$ cat src/rtl/alu_op_sequencer.sv
// Issues one ALU op at a time: maps op codes to Fxn selects, waits ALU_LAT cycles, returns the result.
// Optional result self-check enabled by macro ALU_SEQ_CHECK_EN (adds chk_mismatch output).
module alu_op_sequencer #(
    parameter int DW      = 6,
    parameter int ALU_LAT = 1
) (
    input  logic          clk,
    input  logic          rst,
    input  logic          cmd_valid,
    output logic          cmd_ready,
    input  logic [1:0]    cmd_op,
    input  logic [DW-1:0] cmd_a,
    input  logic [DW-1:0] cmd_b,
    output logic [DW-1:0] alu_a,
    output logic [DW-1:0] alu_b,
    output logic [2:0]    alu_fxn,
    input  logic [DW-1:0] alu_result,
    output logic          rsp_valid,
    input  logic          rsp_ready,
    output logic [DW-1:0] rsp_data,
    output logic          rsp_err
`ifdef ALU_SEQ_CHECK_EN
    ,
    output logic          chk_mismatch
`endif
);

    typedef enum logic [1:0] {IDLE, EXEC, RESP} state_t;

    state_t        state, stateNext;
    logic [3:0]    latCnt, latCntNext;
    logic [DW-1:0] aluANext, aluBNext, rspDataNext;
    logic [2:0]    aluFxnNext;
    logic          rspErrNext;
    logic          capture;

    // Only the three legal mux selects can ever be produced here.
    function automatic logic [2:0] opToFxn(input logic [1:0] op);
        case (op)
            2'b01:   return 3'b100;
            2'b10:   return 3'b101;
            default: return 3'b000;
        endcase
    endfunction

    assign cmd_ready = (state == IDLE);
    assign rsp_valid = (state == RESP);
    assign capture   = (state == EXEC) && (latCnt == 4'd0);

    always_comb begin
        stateNext   = state;
        latCntNext  = latCnt;
        aluANext    = alu_a;
        aluBNext    = alu_b;
        aluFxnNext  = alu_fxn;
        rspDataNext = rsp_data;
        rspErrNext  = rsp_err;
        case (state)
            IDLE: begin
                if (cmd_valid) begin
                    if (cmd_op == 2'b11) begin
                        rspDataNext = '0;
                        rspErrNext  = 1'b1;
                        stateNext   = RESP;
                    end else begin
                        aluANext   = cmd_a;
                        aluBNext   = cmd_b;
                        aluFxnNext = opToFxn(cmd_op);
                        latCntNext = 4'(ALU_LAT - 1);
                        stateNext  = EXEC;
                    end
                end
            end
            EXEC: begin
                if (capture) begin
                    rspDataNext = alu_result;
                    rspErrNext  = 1'b0;
                    aluFxnNext  = 3'b000;
                    stateNext   = RESP;
                end else begin
                    latCntNext = latCnt - 4'd1;
                end
            end
            RESP: begin
                if (rsp_ready) begin
                    stateNext = IDLE;
                end
            end
            default: stateNext = IDLE;
        endcase
    end

    always_ff @(posedge clk or posedge rst) begin
        if (rst) begin
            state    <= IDLE;
            latCnt   <= 4'd0;
            alu_a    <= '0;
            alu_b    <= '0;
            alu_fxn  <= 3'b000;
            rsp_data <= '0;
            rsp_err  <= 1'b0;
        end else begin
            state    <= stateNext;
            latCnt   <= latCntNext;
            alu_a    <= aluANext;
            alu_b    <= aluBNext;
            alu_fxn  <= aluFxnNext;
            rsp_data <= rspDataNext;
            rsp_err  <= rspErrNext;
        end
    end

`ifdef ALU_SEQ_CHECK_EN
    logic [DW-1:0] expResult;

    // Expected value is recomputed from the operands still held on the datapath.
    always_comb begin
        case (alu_fxn)
            3'b100:  expResult = {{(DW-1){1'b0}}, (alu_a < alu_b)};
            3'b101:  expResult = ~(alu_a ^ alu_b);
            default: expResult = alu_a + alu_b;
        endcase
    end

    always_ff @(posedge clk or posedge rst) begin
        if (rst) begin
            chk_mismatch <= 1'b0;
        end else if (capture && (expResult != alu_result)) begin
            chk_mismatch <= 1'b1;
        end
    end
`endif

endmodule

$ cat config.mk
export PLATFORM = ihp-sg13g2
export DESIGN_NAME = alu_op_sequencer
export DESIGN_NICKNAME = d
export VERILOG_FILES = /design/src/rtl/alu_op_sequencer.sv
export SDC_FILE = /design/constraint.sdc
export NUM_CORES = 1
export LEC_CHECK = 0
export BUFFER_PORTS_ARGS = -buffer_cell sg13g2_buf_2
export CORE_UTILIZATION = 49
export CTS_BUF_LIST = sg13g2_buf_16
export CTS_CLUSTER_DIAMETER = 200
export CTS_CLUSTER_SIZE = 8
export DETAILED_ROUTE_END_ITERATION = 10
export MAX_ROUTING_LAYER = Metal4
export PLACE_DENSITY = 0.86
export SETUP_SLACK_MARGIN = 0.3
export SYNTH_ARGS = -nofsm -noshare
export SYNTH_HDL_FRONTEND = slang
export SYNTH_SLANG_ARGS = --single-unit
$ cat constraint.sdc
create_clock -name clk -period 0.96 [get_ports clk]
set_input_delay 0.048 -clock clk [delete_from_list [all_inputs] [get_ports clk]]
set_output_delay 0.048 -clock clk [all_outputs]
set_load 0.01 [all_outputs]
== Word level (Yosys, flattened, before mapping) ==
Index checks and enable logic that the tools add are counted.
Word-level totals
  ROM bits: 0
  word-level logic and storage cells: 51
  latch bits: 0
  output and inout port bits: 24
  register bits after elaboration: 28
  input port bits: 24
  memories kept: 0
  RAM bits: 0
Cells by class
  add/subtract/negate cells: 1
  muxes and demuxes: 22
  shift operators: 0
  div/mod/pow operators: 0
  bitwise operators: 1
  equality and inequality tests: 11
  multipliers: 0
  reduce and logical (&&, ||, !) cells: 9
  magnitude comparators: 0
Operator list (count)
  $mux W6: 3
  $mux W4: 3
  $pmux W3 S2: 2
  $pmux W6 S2: 1
  $reduce_and A4 Y1: 3
  $mux W3: 3
  $mux W2: 4
  $ne A2 B2 Y1 const B: 4
  $pmux W4 S2: 1
  $eq A2 B2 Y1 const B: 3
  $pmux W2 S3: 1
  $reduce_and A3 Y1: 2
  $eq A2 B1 Y1 const B: 2
  $logic_not A4 Y1: 1
  $ne A2 B1 Y1 const B: 2
  $sub A4 B1 Y4 const B: 1
  $mux W1: 3
  $logic_not A2 Y1: 1
  $pmux W1 S2: 1
  $reduce_bool A2 Y1: 1
  $logic_and A1 B1 Y1: 1
  $not A1 Y1: 1

== Logic depth before layout (Yosys ltp) ==
Gate-level depths: netlist of the first run.
  depth in word-level cells: 5
  mapped depth: 6
  gate-level depth less buffers: 4

== Least setup slack after synthesis of the first run ==
No wires, ideal clock.
  kind: reg2reg
  start point: reg latCnt[0]
  end point: reg state[1]
  slack: 107 ps
  buffers on the path: 1
  library setup time: 117 ps
  required time: 843 ps
  data arrival time: 735 ps
  clock period less this slack: 853 ps
  stages on the path, launching flop included: 6
  path through: dfrbpq_1 -> nor4_2 -> and2_1 -> buf_8 -> nand2b_2 -> nand2b_1
On the way
  word-level cells in the longest chain between the ends: 4
RTL lines
  from (decl): line 31  | logic [3:0] latCnt, latCntNext;
  from (signal assigned): line 104  | latCnt <= latCntNext;
  $logic_not A4 Y1: line 48  | assign capture = (state == EXEC) && (latCnt == 4'd0);
  $logic_and A1 B1 Y1: line 48
  $ne A2 B2 Y1 (no line)
  $reduce_and A3 Y1 (no line)
  to (signal assigned): line 103  | state <= stateNext;
  to (decl): line 30  | state_t state, stateNext;
Every way passes these cells.
A chain may end at the register's enable or synchronous reset.

== Worst setup path after layout of the first run ==
  start point: reg state[0]
  end point: reg latCnt[1]
On the way
  word-level cells in the longest chain between the ends: 4
  elaborated cells between the ends (all ways): 9
  classes of those cells: 4 x eq/ne; 1 x mux; 4 x reduce/logical
RTL lines (line)
  $eq A2 B1 Y1: 48, 58
  $logic_and A1 B1 Y1: 48
  $ne A2 B2 Y1 (no line)
  $reduce_and A4 Y1 (no line)
Parallel ways exist; a longest one is shown, timed or not.

==> metrics.cfg, run 1 <==
[critical_path]
startpoint_type=flip-flop
required_ns=0.97
cp-end-kind=flip-flop
reg2reg_slack_ns=0.07
worstSetupPathType=reg -> reg
worstPathMaxFanout=6
critPathArrivalTime_ns=0.91

[detailed_routing]
routed_wl_um=5150
dr.pass1.iters=4
wl_metal2_um=3018
drtAntennaViolNets=0
wire_per_inst_um=30.12
drt_iter0_markers=123
wl_metal4_um=440
drc=0
dr_total_vias=1018
metal3_length_um=1691
via_per_inst=5.953

[power]
peakVddDrop_v=0.008757
power.density_mw_per_mm2=1492
power.leakage_nw=108.1

[synthesis]
synth_mux_area_share_pct=10.23
ys_types=25
yosys.area_share.xor_xnor_pct=1.364
synth_compound_area_share_pct=5.115
synth_comb_area_leader=simple AND/OR/NAND/NOR gates
ys.warnings.count=1
synthSimpleGateAreaFrac_pct=14.75
synthesis.nets=125
ys_seq_area_share_pct=62.15
ys_ff_latch=27
syn_area_mm2=0.002128
syn_inst=101
syn_area_per_cell_um2=21.07

[die]
core_mm2=0.004195
rows=17
tap_cells=0
die_y_um=100.9
start_util_pct=50.74
dieWidth_um=100.9
ios=48
dieArea_mm2=0.01018

[timing]
skew_ns=0.002153
rsz0062_at_grt=true
final-hold-violation-count=0
period_share_pct=93.18
worstMarginPinSlew_ns=0.2465
slew_headroom_pct=90.17
drv_fanout=0
period_needed_ns=0.8945
slew_viol_final=0
fmax_ghz=1.118
setup_viol=0
fin_ws_ns=0.06551
fin_setup_tns_ns=0

[run]
cap_violations=0

[clocking]
cts_buffers=5
clock_latency_ns=0.14
cts.path.max_buffers=2
cts.sinks=27
root_buffer=buf_16
cts_tree=built
cts.clk_slew.worst_paths_ns=0.02
ctsHoldBuffers=0
h-tree-depth=2

[min_path]
hp-class=in -> reg

[final_layout]
final_common_cell=buf_2
area_growth_pct=41.26
n_antenna_cell=0
postLayoutCoreUtil_pct=71.67
final_cell_mix=49 x buf_2, 21 x dfrbpq_1, 13 x inv_1
nNetsFinal=194
layout-drive-gt1-share_pct=44.44

[run_status]
status=finished, final reports clean

[placement]
io_buffers=46
post-place-ws_ns=0.05432
place_congestion=0.6401
hpwl_um=3218

[grt]
grt_max_degree=9
grt_antenna_before_repair=0
grt_pass1_vias=1033
grt-ovfl-total=0
grt_usage_pct=9.530
grt_pass1_wl_um=7394

[cell usage after synthesis, drive strengths merged]
cell,number,share of area [%]
xnor2,1,0.68
nand3,4,1.7
nand2,8,2.7
dfrbpq,27,62
xor2,1,0.68
nand4,2,1.0
nand3b,1,0.60
nor2,2,0.85
mux2,12,10
and2,1,0.43
nand2b,7,3.5
o21ai,10,4.3
buf,4,3.2
tielo,1,0.34
nor2b,4,1.9
nor4,1,1.0
nor3,1,0.43
inv,11,2.8
and3,1,0.60
a21oi,2,0.85
[report_power, final]
| group | switching, W | internal [W] |
|---|---|---|
| registers | 0.000164 | 0.00212 |
| clock network | 0.000340 | 0.000768 |
| logic | 0.000488 | 0.000611 |
[state kept, by name, summed over array words and instances, names as in the netlist]
register,flops
rsp_data,6
alu_a,6
latCnt,4
rsp_err,1
alu_b,6
alu_fxn,2
state,2
[worst max-delay path, stage by stage (launching register included)]
cell and delay (ns):
dfrbpq_2 0.21, nor2b_2 0.17, nand2b_2 0.12, nor3_1 0.15, nand2b_1 0.11
[cells by family (layout without fill, tap and decap cells)]
logic type | after synthesis | count (layout)
AOI/OAI and AO/OA | 12 | 12
xor gates and xnor gates | 2 | 2
buffers and inverters | 15 | 85
DFF | 27 | 27
muxes | 12 | 12
other | 1 | 1
and+or+nand+nor | 32 | 32
[layout make-up]
type                    count  area, µm²
multi-input cells          58      682.2
inverters                  11      61.69
clock inverters             3      16.33
repair buffers             66      678.6
tie cells                   1      7.258
clock buffers               5      226.8
fillers                   154       1188
flip-flops and latches     27       1334
[worst paths after layout]
path | from | end | depth (start not counted)
max | state[0] | latCnt[1] | 4
min | alu_result[3] | rsp_data[3] | 3
max reg2reg | state[0] | latCnt[1] | 4
min reg2reg | rsp_data[1] | rsp_data[1] | 2
max in group asynchronous | rst | state[0] | 3
min in group asynchronous | rst | alu_b[0] | 2
[metal layers]
metal / share of wire (%) / track usage [%] / up-vias
Metal1: - / - / 491
Metal2: 59 / 20.27 / 473
Metal3: 33 / 8.158 / 54
Metal4: 8.5 / 0.6616 / 0
Metal5: 0 / - / -
[metrics by stage]
step                      cell area (µm²)  hold slack, ns  instances  total power [W]
after floorplan                      2139          0.1436        101         0.002754
after CTS                            2952         0.06527        167         0.004423
after detailed placement             2558          0.2113        150         0.003214
after global placement               2558          0.2084        150         0.003173
after global routing                 3006         0.07515        171         0.004652
final                                3006         0.07257        171         0.004486
[what timing repair did]
action | CTS | global route
hold endpoints to repair | 0 | 0
setup buffers | 9 | 4
pin swaps | 8 | 10
setup endpoints to repair | 27 | 29
resized for setup | 10 | 6
Power figures use the tool's default switching activity.
==> run 2: changes to the inputs <==
--- a/config.mk
+++ b/config.mk
@@ -6,13 +6,13 @@
 export NUM_CORES = 1
 export LEC_CHECK = 0
 export BUFFER_PORTS_ARGS = -buffer_cell sg13g2_buf_2
-export CORE_UTILIZATION = 49
+export CORE_UTILIZATION = 35
 export CTS_BUF_LIST = sg13g2_buf_16
 export CTS_CLUSTER_DIAMETER = 200
 export CTS_CLUSTER_SIZE = 8
 export DETAILED_ROUTE_END_ITERATION = 10
 export MAX_ROUTING_LAYER = Metal4
-export PLACE_DENSITY = 0.86
+export PLACE_DENSITY = 0.66
 export SETUP_SLACK_MARGIN = 0.3
 export SYNTH_ARGS = -nofsm -noshare
 export SYNTH_HDL_FRONTEND = slang
==> run 2 against run 1 <==
Non-clock buffer count is 7 higher. Register-to-register slack better by 0.05 ns. Power is 1.5% lower. Worst hold slack better by 0.0013 ns. First-iteration DRC count is 61% lower. Sequential cell count stayed put. Wire length is 14% lower. Critical path type unchanged. Sequential power hardly changed. Setup slack better by 0.053 ns. Die area is 25% higher. Via count is 9.1% lower. Maximum frequency is 6.3% higher.
==> metrics.cfg, run 2 (same netlist as run 1, synthesis figures left out) <==
[run_status]
status=finished, final reports clean

[timing]
skew_ns=0.001727
slew_viol_final=0
period_needed_ns=0.8413
rsz0062_at_grt=true
period_share_pct=87.63
final-hold-violation-count=0
setup_viol=0
fin_setup_tns_ns=0
worstMarginPinSlew_ns=0.2291
drv_fanout=0
holdWs_ns=0.07386
fmax_ghz=1.189
fin_ws_ns=0.1187
slew_headroom_pct=90.86

[grt]
grt-ovfl-total=0
grt_usage_pct=6.557
grt_pass1_wl_um=6674
grt_pass1_vias=1007
grt_max_degree=9
grt_antenna_before_repair=0

[die]
dieWidth_um=113.0
die_y_um=113.0
core_mm2=0.005842
dieArea_mm2=0.01276
rows=20
start_util_pct=36.43
ios=48
tap_cells=0

[clocking]
cts_tree=built
cts.path.max_buffers=2
root_buffer=buf_16
cts.clk_slew.worst_paths_ns=0.02
cts_buffers=5
clock_latency_ns=0.13
cts.sinks=27
h-tree-depth=2

[final_layout]
top_regs=alu_a: 6 flops, alu_b: 6 flops, rsp_data: 6 flops
postLayoutCoreUtil_pct=51.49
nNetsFinal=201
final_common_cell=buf_2
nFillCells=333
n_antenna_cell=0
area_growth_pct=41.35
layout-drive-gt1-share_pct=39.33
final_cell_mix=48 x buf_2, 22 x dfrbpq_1, 21 x buf_1

[power]
power.leakage_nw=199.3
p_clk_share_pct=24.5
combPwrFrac_pct=24.3
power.density_mw_per_mm2=1469
peakVddDrop_v=0.009432
switching_share_pct=21.10
p_int_w=0.003487
pwr-share-seq_pct=51.2
p_switching_w=0.0009325
total_power_w=0.004420

[placement]
place_congestion=0.6242
hpwl_um=3344
io_buffers=46
post-place-ws_ns=0.07760

[critical_path]
slowest_stage=dfrbpq_2
startpoint_type=flip-flop
path_delay_family=simple AND/OR/NAND/NOR gates
worstSetupPathType=reg -> reg
required_ns=0.97
path_cells=buf_2, nor2b_2, nand2b_2, buf_1, nor3_1, nand2b_1
cp-end-kind=flip-flop
cp_num_buf_inv=2
worstPathMaxFanout=7
critPathArrivalTime_ns=0.86
critPathMaxStageDelay_ns=0.19

[detailed_routing]
via_per_inst=5.197
wire_per_inst_um=24.84
drc=0
dr_total_vias=925
drt_iter0_markers=48
routed_wl_um=4422
drtAntennaViolNets=0
dr.pass1.iters=4

[run]
cap_violations=0

[min_path]
hp-class=in -> reg

==> run 2: area by class of cell <==
cell class,count,area [µm²],area share (%)
Clock buffer,5,226.8,7.539
Sequential cell,27,1332,44.27
Multi-Input combinational cell,58,678.6,22.56
Tie cell,1,7.258,0.2413
Timing Repair Buffer,73,685.8,22.80
Inverter,11,61.69,2.051
Clock inverter,3,16.33,0.5428
==> run 2: path summary, 6_finish.rpt <==
path                          startpoint          end  slack, ns  cells after the start
max                             state[1]    latCnt[1]       0.12                      6
min                        alu_result[0]  rsp_data[0]       0.07                      3
max reg2reg                     state[1]    latCnt[1]       0.12                      6
min reg2reg                  rsp_data[5]  rsp_data[5]       0.29                      2
max in group asynchronous            rst     state[0]       0.51                      3
min in group asynchronous            rst      rsp_err       0.16                      2
==> run 2: power groups by stage <==
stage	Combinational, W	Clock [W]	Sequential (W)
final	0.00108	0.00108	0.00226
after CTS	0.00104	0.00110	0.00227
after global placement	0.000910	0	0.00226
after global routing	0.00118	0.00113	0.00231
after floorplan	0.000426	0	0.00233
after detailed placement	0.000926	0	0.00228
==> run 2: timing repair <==
| action | CTS | global route |
|---|---|---|
| hold buffers | 0 | 0 |
| setup buffers | 14 | 5 |
| endpoints found under the setup margin | 27 | 29 |
| resized for setup | 10 | 2 |
| pin swaps | 5 | 10 |
==> run 2: metal layers <==
metal	vias to the layer above	wire length (µm)	track usage, %
Metal5	-	0	-
Metal4	0	40	0
Metal3	8	1709	6.705
Metal2	411	2672	12.92
Metal1	506	-	-
==> run 2: worst reg2reg max path: cells and delay by family, from the launching register on <==
kind | cells | stage delay, ns
buffers and inverters | 2 | 0.18
and+or+nand+nor | 4 | 0.35
DFF | 1 | 0.19
==> run 2: metrics by stage <==
step	cells	instance area, µm²
global placement	151	2547
detailed placement	151	2547
CTS	173	2959
global route	178	3008
floorplan	101	2139
finish	178	3008
==> run 3: changes to the inputs <==
==> constraint.sdc (replaced) <==
create_clock -name clk -period 1 [get_ports clk]
set_input_delay 0.05 -clock clk [delete_from_list [all_inputs] [get_ports clk]]
set_output_delay 0.05 -clock clk [all_outputs]
set_load 0.01 [all_outputs]
==> run 3 against run 2 <==
Register-to-register slack is essentially flat. Wire length fell by 0.52%. Cell area rose by 0.54%. Die area unchanged. Setup slack better by 0.0074 ns. Combinational power about the same. Sequential cell count unchanged. Sequential power decreased by 4%. Power shrank 3.2%. Highest routed layer unchanged. Maximum frequency is 3.7% lower. Clock power is essentially flat. First-iteration DRC count is 10% lower. Largest power group unchanged. Largest cell class unchanged.
==> metrics.cfg, run 3 (same netlist as run 1, synthesis figures left out) <==
[run_status]
status=finished, final reports clean

[placement]
hpwl_um=3251
dp_cells=151
place_congestion=0.5885
io_buffers=46

[detailed_routing]
via_per_inst=5.335
drt_iter0_markers=43
drc=0
wl_metal2_um=2542
dr.pass1.iters=4
dr_total_vias=955
drtAntennaViolNets=0
metal3_length_um=1829
wire_per_inst_um=24.58
wl_metal4_um=27
routed_wl_um=4399

[clocking]
root_buffer=buf_16
clock_latency_ns=0.13
h-tree-depth=2
cts_buffers=5
cts_tree=built
cts.sinks=27
cts.path.max_buffers=2
cts.clk_slew.worst_paths_ns=0.02

[grt]
grt-ovfl-total=0
grt_max_degree=9
grt_antenna_before_repair=0
grt_pass1_wl_um=6674
grt_usage_pct=6.660
grt_pass1_vias=1074

[final_layout]
layout-drive-gt1-share_pct=39.66
n_antenna_cell=0
final_common_cell=buf_2
area_growth_pct=42.11
nFillCells=335
nNetsFinal=202
top_regs=alu_a: 6 flops, alu_b: 6 flops, rsp_data: 6 flops
final_cell_mix=48 x buf_2, 24 x dfrbpq_1, 20 x buf_1
layout.cells.non_filler=179

[timing]
drv_fanout=0
skew_ns=0.001270
final-hold-violation-count=0
slew_headroom_pct=92.17
fin_setup_tns_ns=0
period_needed_ns=0.8738
setup_viol=0
period_share_pct=87.38
slew_viol_final=0
fmax_ghz=1.144
worstMarginPinSlew_ns=0.1964
rsz0062_at_grt=true

[critical_path]
critPathArrivalTime_ns=0.89
cp-end-kind=flip-flop
critPathMaxStageDelay_ns=0.19
slowest_stage=dfrbpq_2
worstPathMaxFanout=6
regToRegStartpoint=state[1]
path_delay_family=simple AND/OR/NAND/NOR gates
cp_num_buf_inv=2
required_ns=1.02
crit_start=state[1]
startpoint_type=flip-flop
worstSetupPathType=reg -> reg
path_cells=nor2_2, nand3_1, buf_4, buf_1, mux2_1

[min_path]
holdCritStartpoint=alu_result[1]
hp-class=in -> reg

[run]
cap_violations=0

[die]
dieArea_mm2=0.01276
start_util_pct=36.43
die_y_um=113.0
tap_cells=0
rows=20
core_mm2=0.005842
ios=48
dieWidth_um=113.0

[power]
power.leakage_nw=199.5
power.density_mw_per_mm2=1415
peakVddDrop_v=0.01023

-- run 3: repair_timing --
| item | 4_1_cts | 5_1_grt |
|---|---|---|
| setup buffers | 15 | 5 |
| hold endpoints to repair | 0 | 0 |
| pin swaps | 2 | 4 |
| gates resized for setup | 10 | 5 |
| hold buffers | 0 | 0 |
| endpoints found under the setup margin | 27 | 29 |
-- run 3: worst min-delay path, cell delays in order --
cell,delay (ns)
buf_2,0.06
nand2_1,0.03
o21ai_1,0.04
-- run 3: final timing paths --
path,endpoint,slack (ns),cells after the start
max reg2reg,alu_a[3],0.13,5
max,alu_a[3],0.13,5
min,rsp_data[1],0.08,3
min in group asynchronous,alu_b[4],0.18,2
max in group asynchronous,rsp_err,0.55,3
min reg2reg,rsp_data[1],0.29,2
-- run 3: metrics by stage --
| stage | util (%) | hold WS (ns) | instance area [µm²] | setup slack (ns) | power [W] |
|---|---|---|---|---|---|
| floorplan | - | 0.1456 | 2139 | 0.1833 | 0.002644 |
| global placement | 43.63 | 0.2112 | 2549 | 0.1251 | 0.003041 |
| detailed placement | 43.63 | 0.2180 | 2549 | 0.07872 | 0.003067 |
| CTS | 50.53 | 0.07008 | 2952 | 0.1354 | 0.004242 |
| global route | 51.77 | 0.08081 | 3025 | 0.08232 | 0.004482 |
| finish | 51.77 | 0.07800 | 3025 | 0.1262 | 0.004281 |
-- run 3: where the power goes --
part | internal, W | switching (W) | total [W]
logic | 0.000614 | 0.000457 | 0.00107
registers | 0.00203 | 0.000129 | 0.00216
clock network | 0.000737 | 0.000313 | 0.00105
total | 0.00338 | 0.000899 | 0.00428
-- run 3: layout make-up --
cell class	instances	area (µm²)	area share, %
Clock buffer	5	226.8	7.499
Clock inverter	3	16.33	0.5399
Inverter	11	61.69	2.040
Multi-Input combinational cell	58	680.4	22.50
Sequential cell	27	1328	43.91
Tie cell	1	7.258	0.2400
Timing Repair Buffer	74	704.0	23.28
-- run 3: layer usage --
layer,global-route usage (%),share of wire (%),vias up
Metal3,7.137,42,10
Metal1,-,-,506
Metal5,-,0,-
Metal4,0,0.61,0
Metal2,12.69,58,439
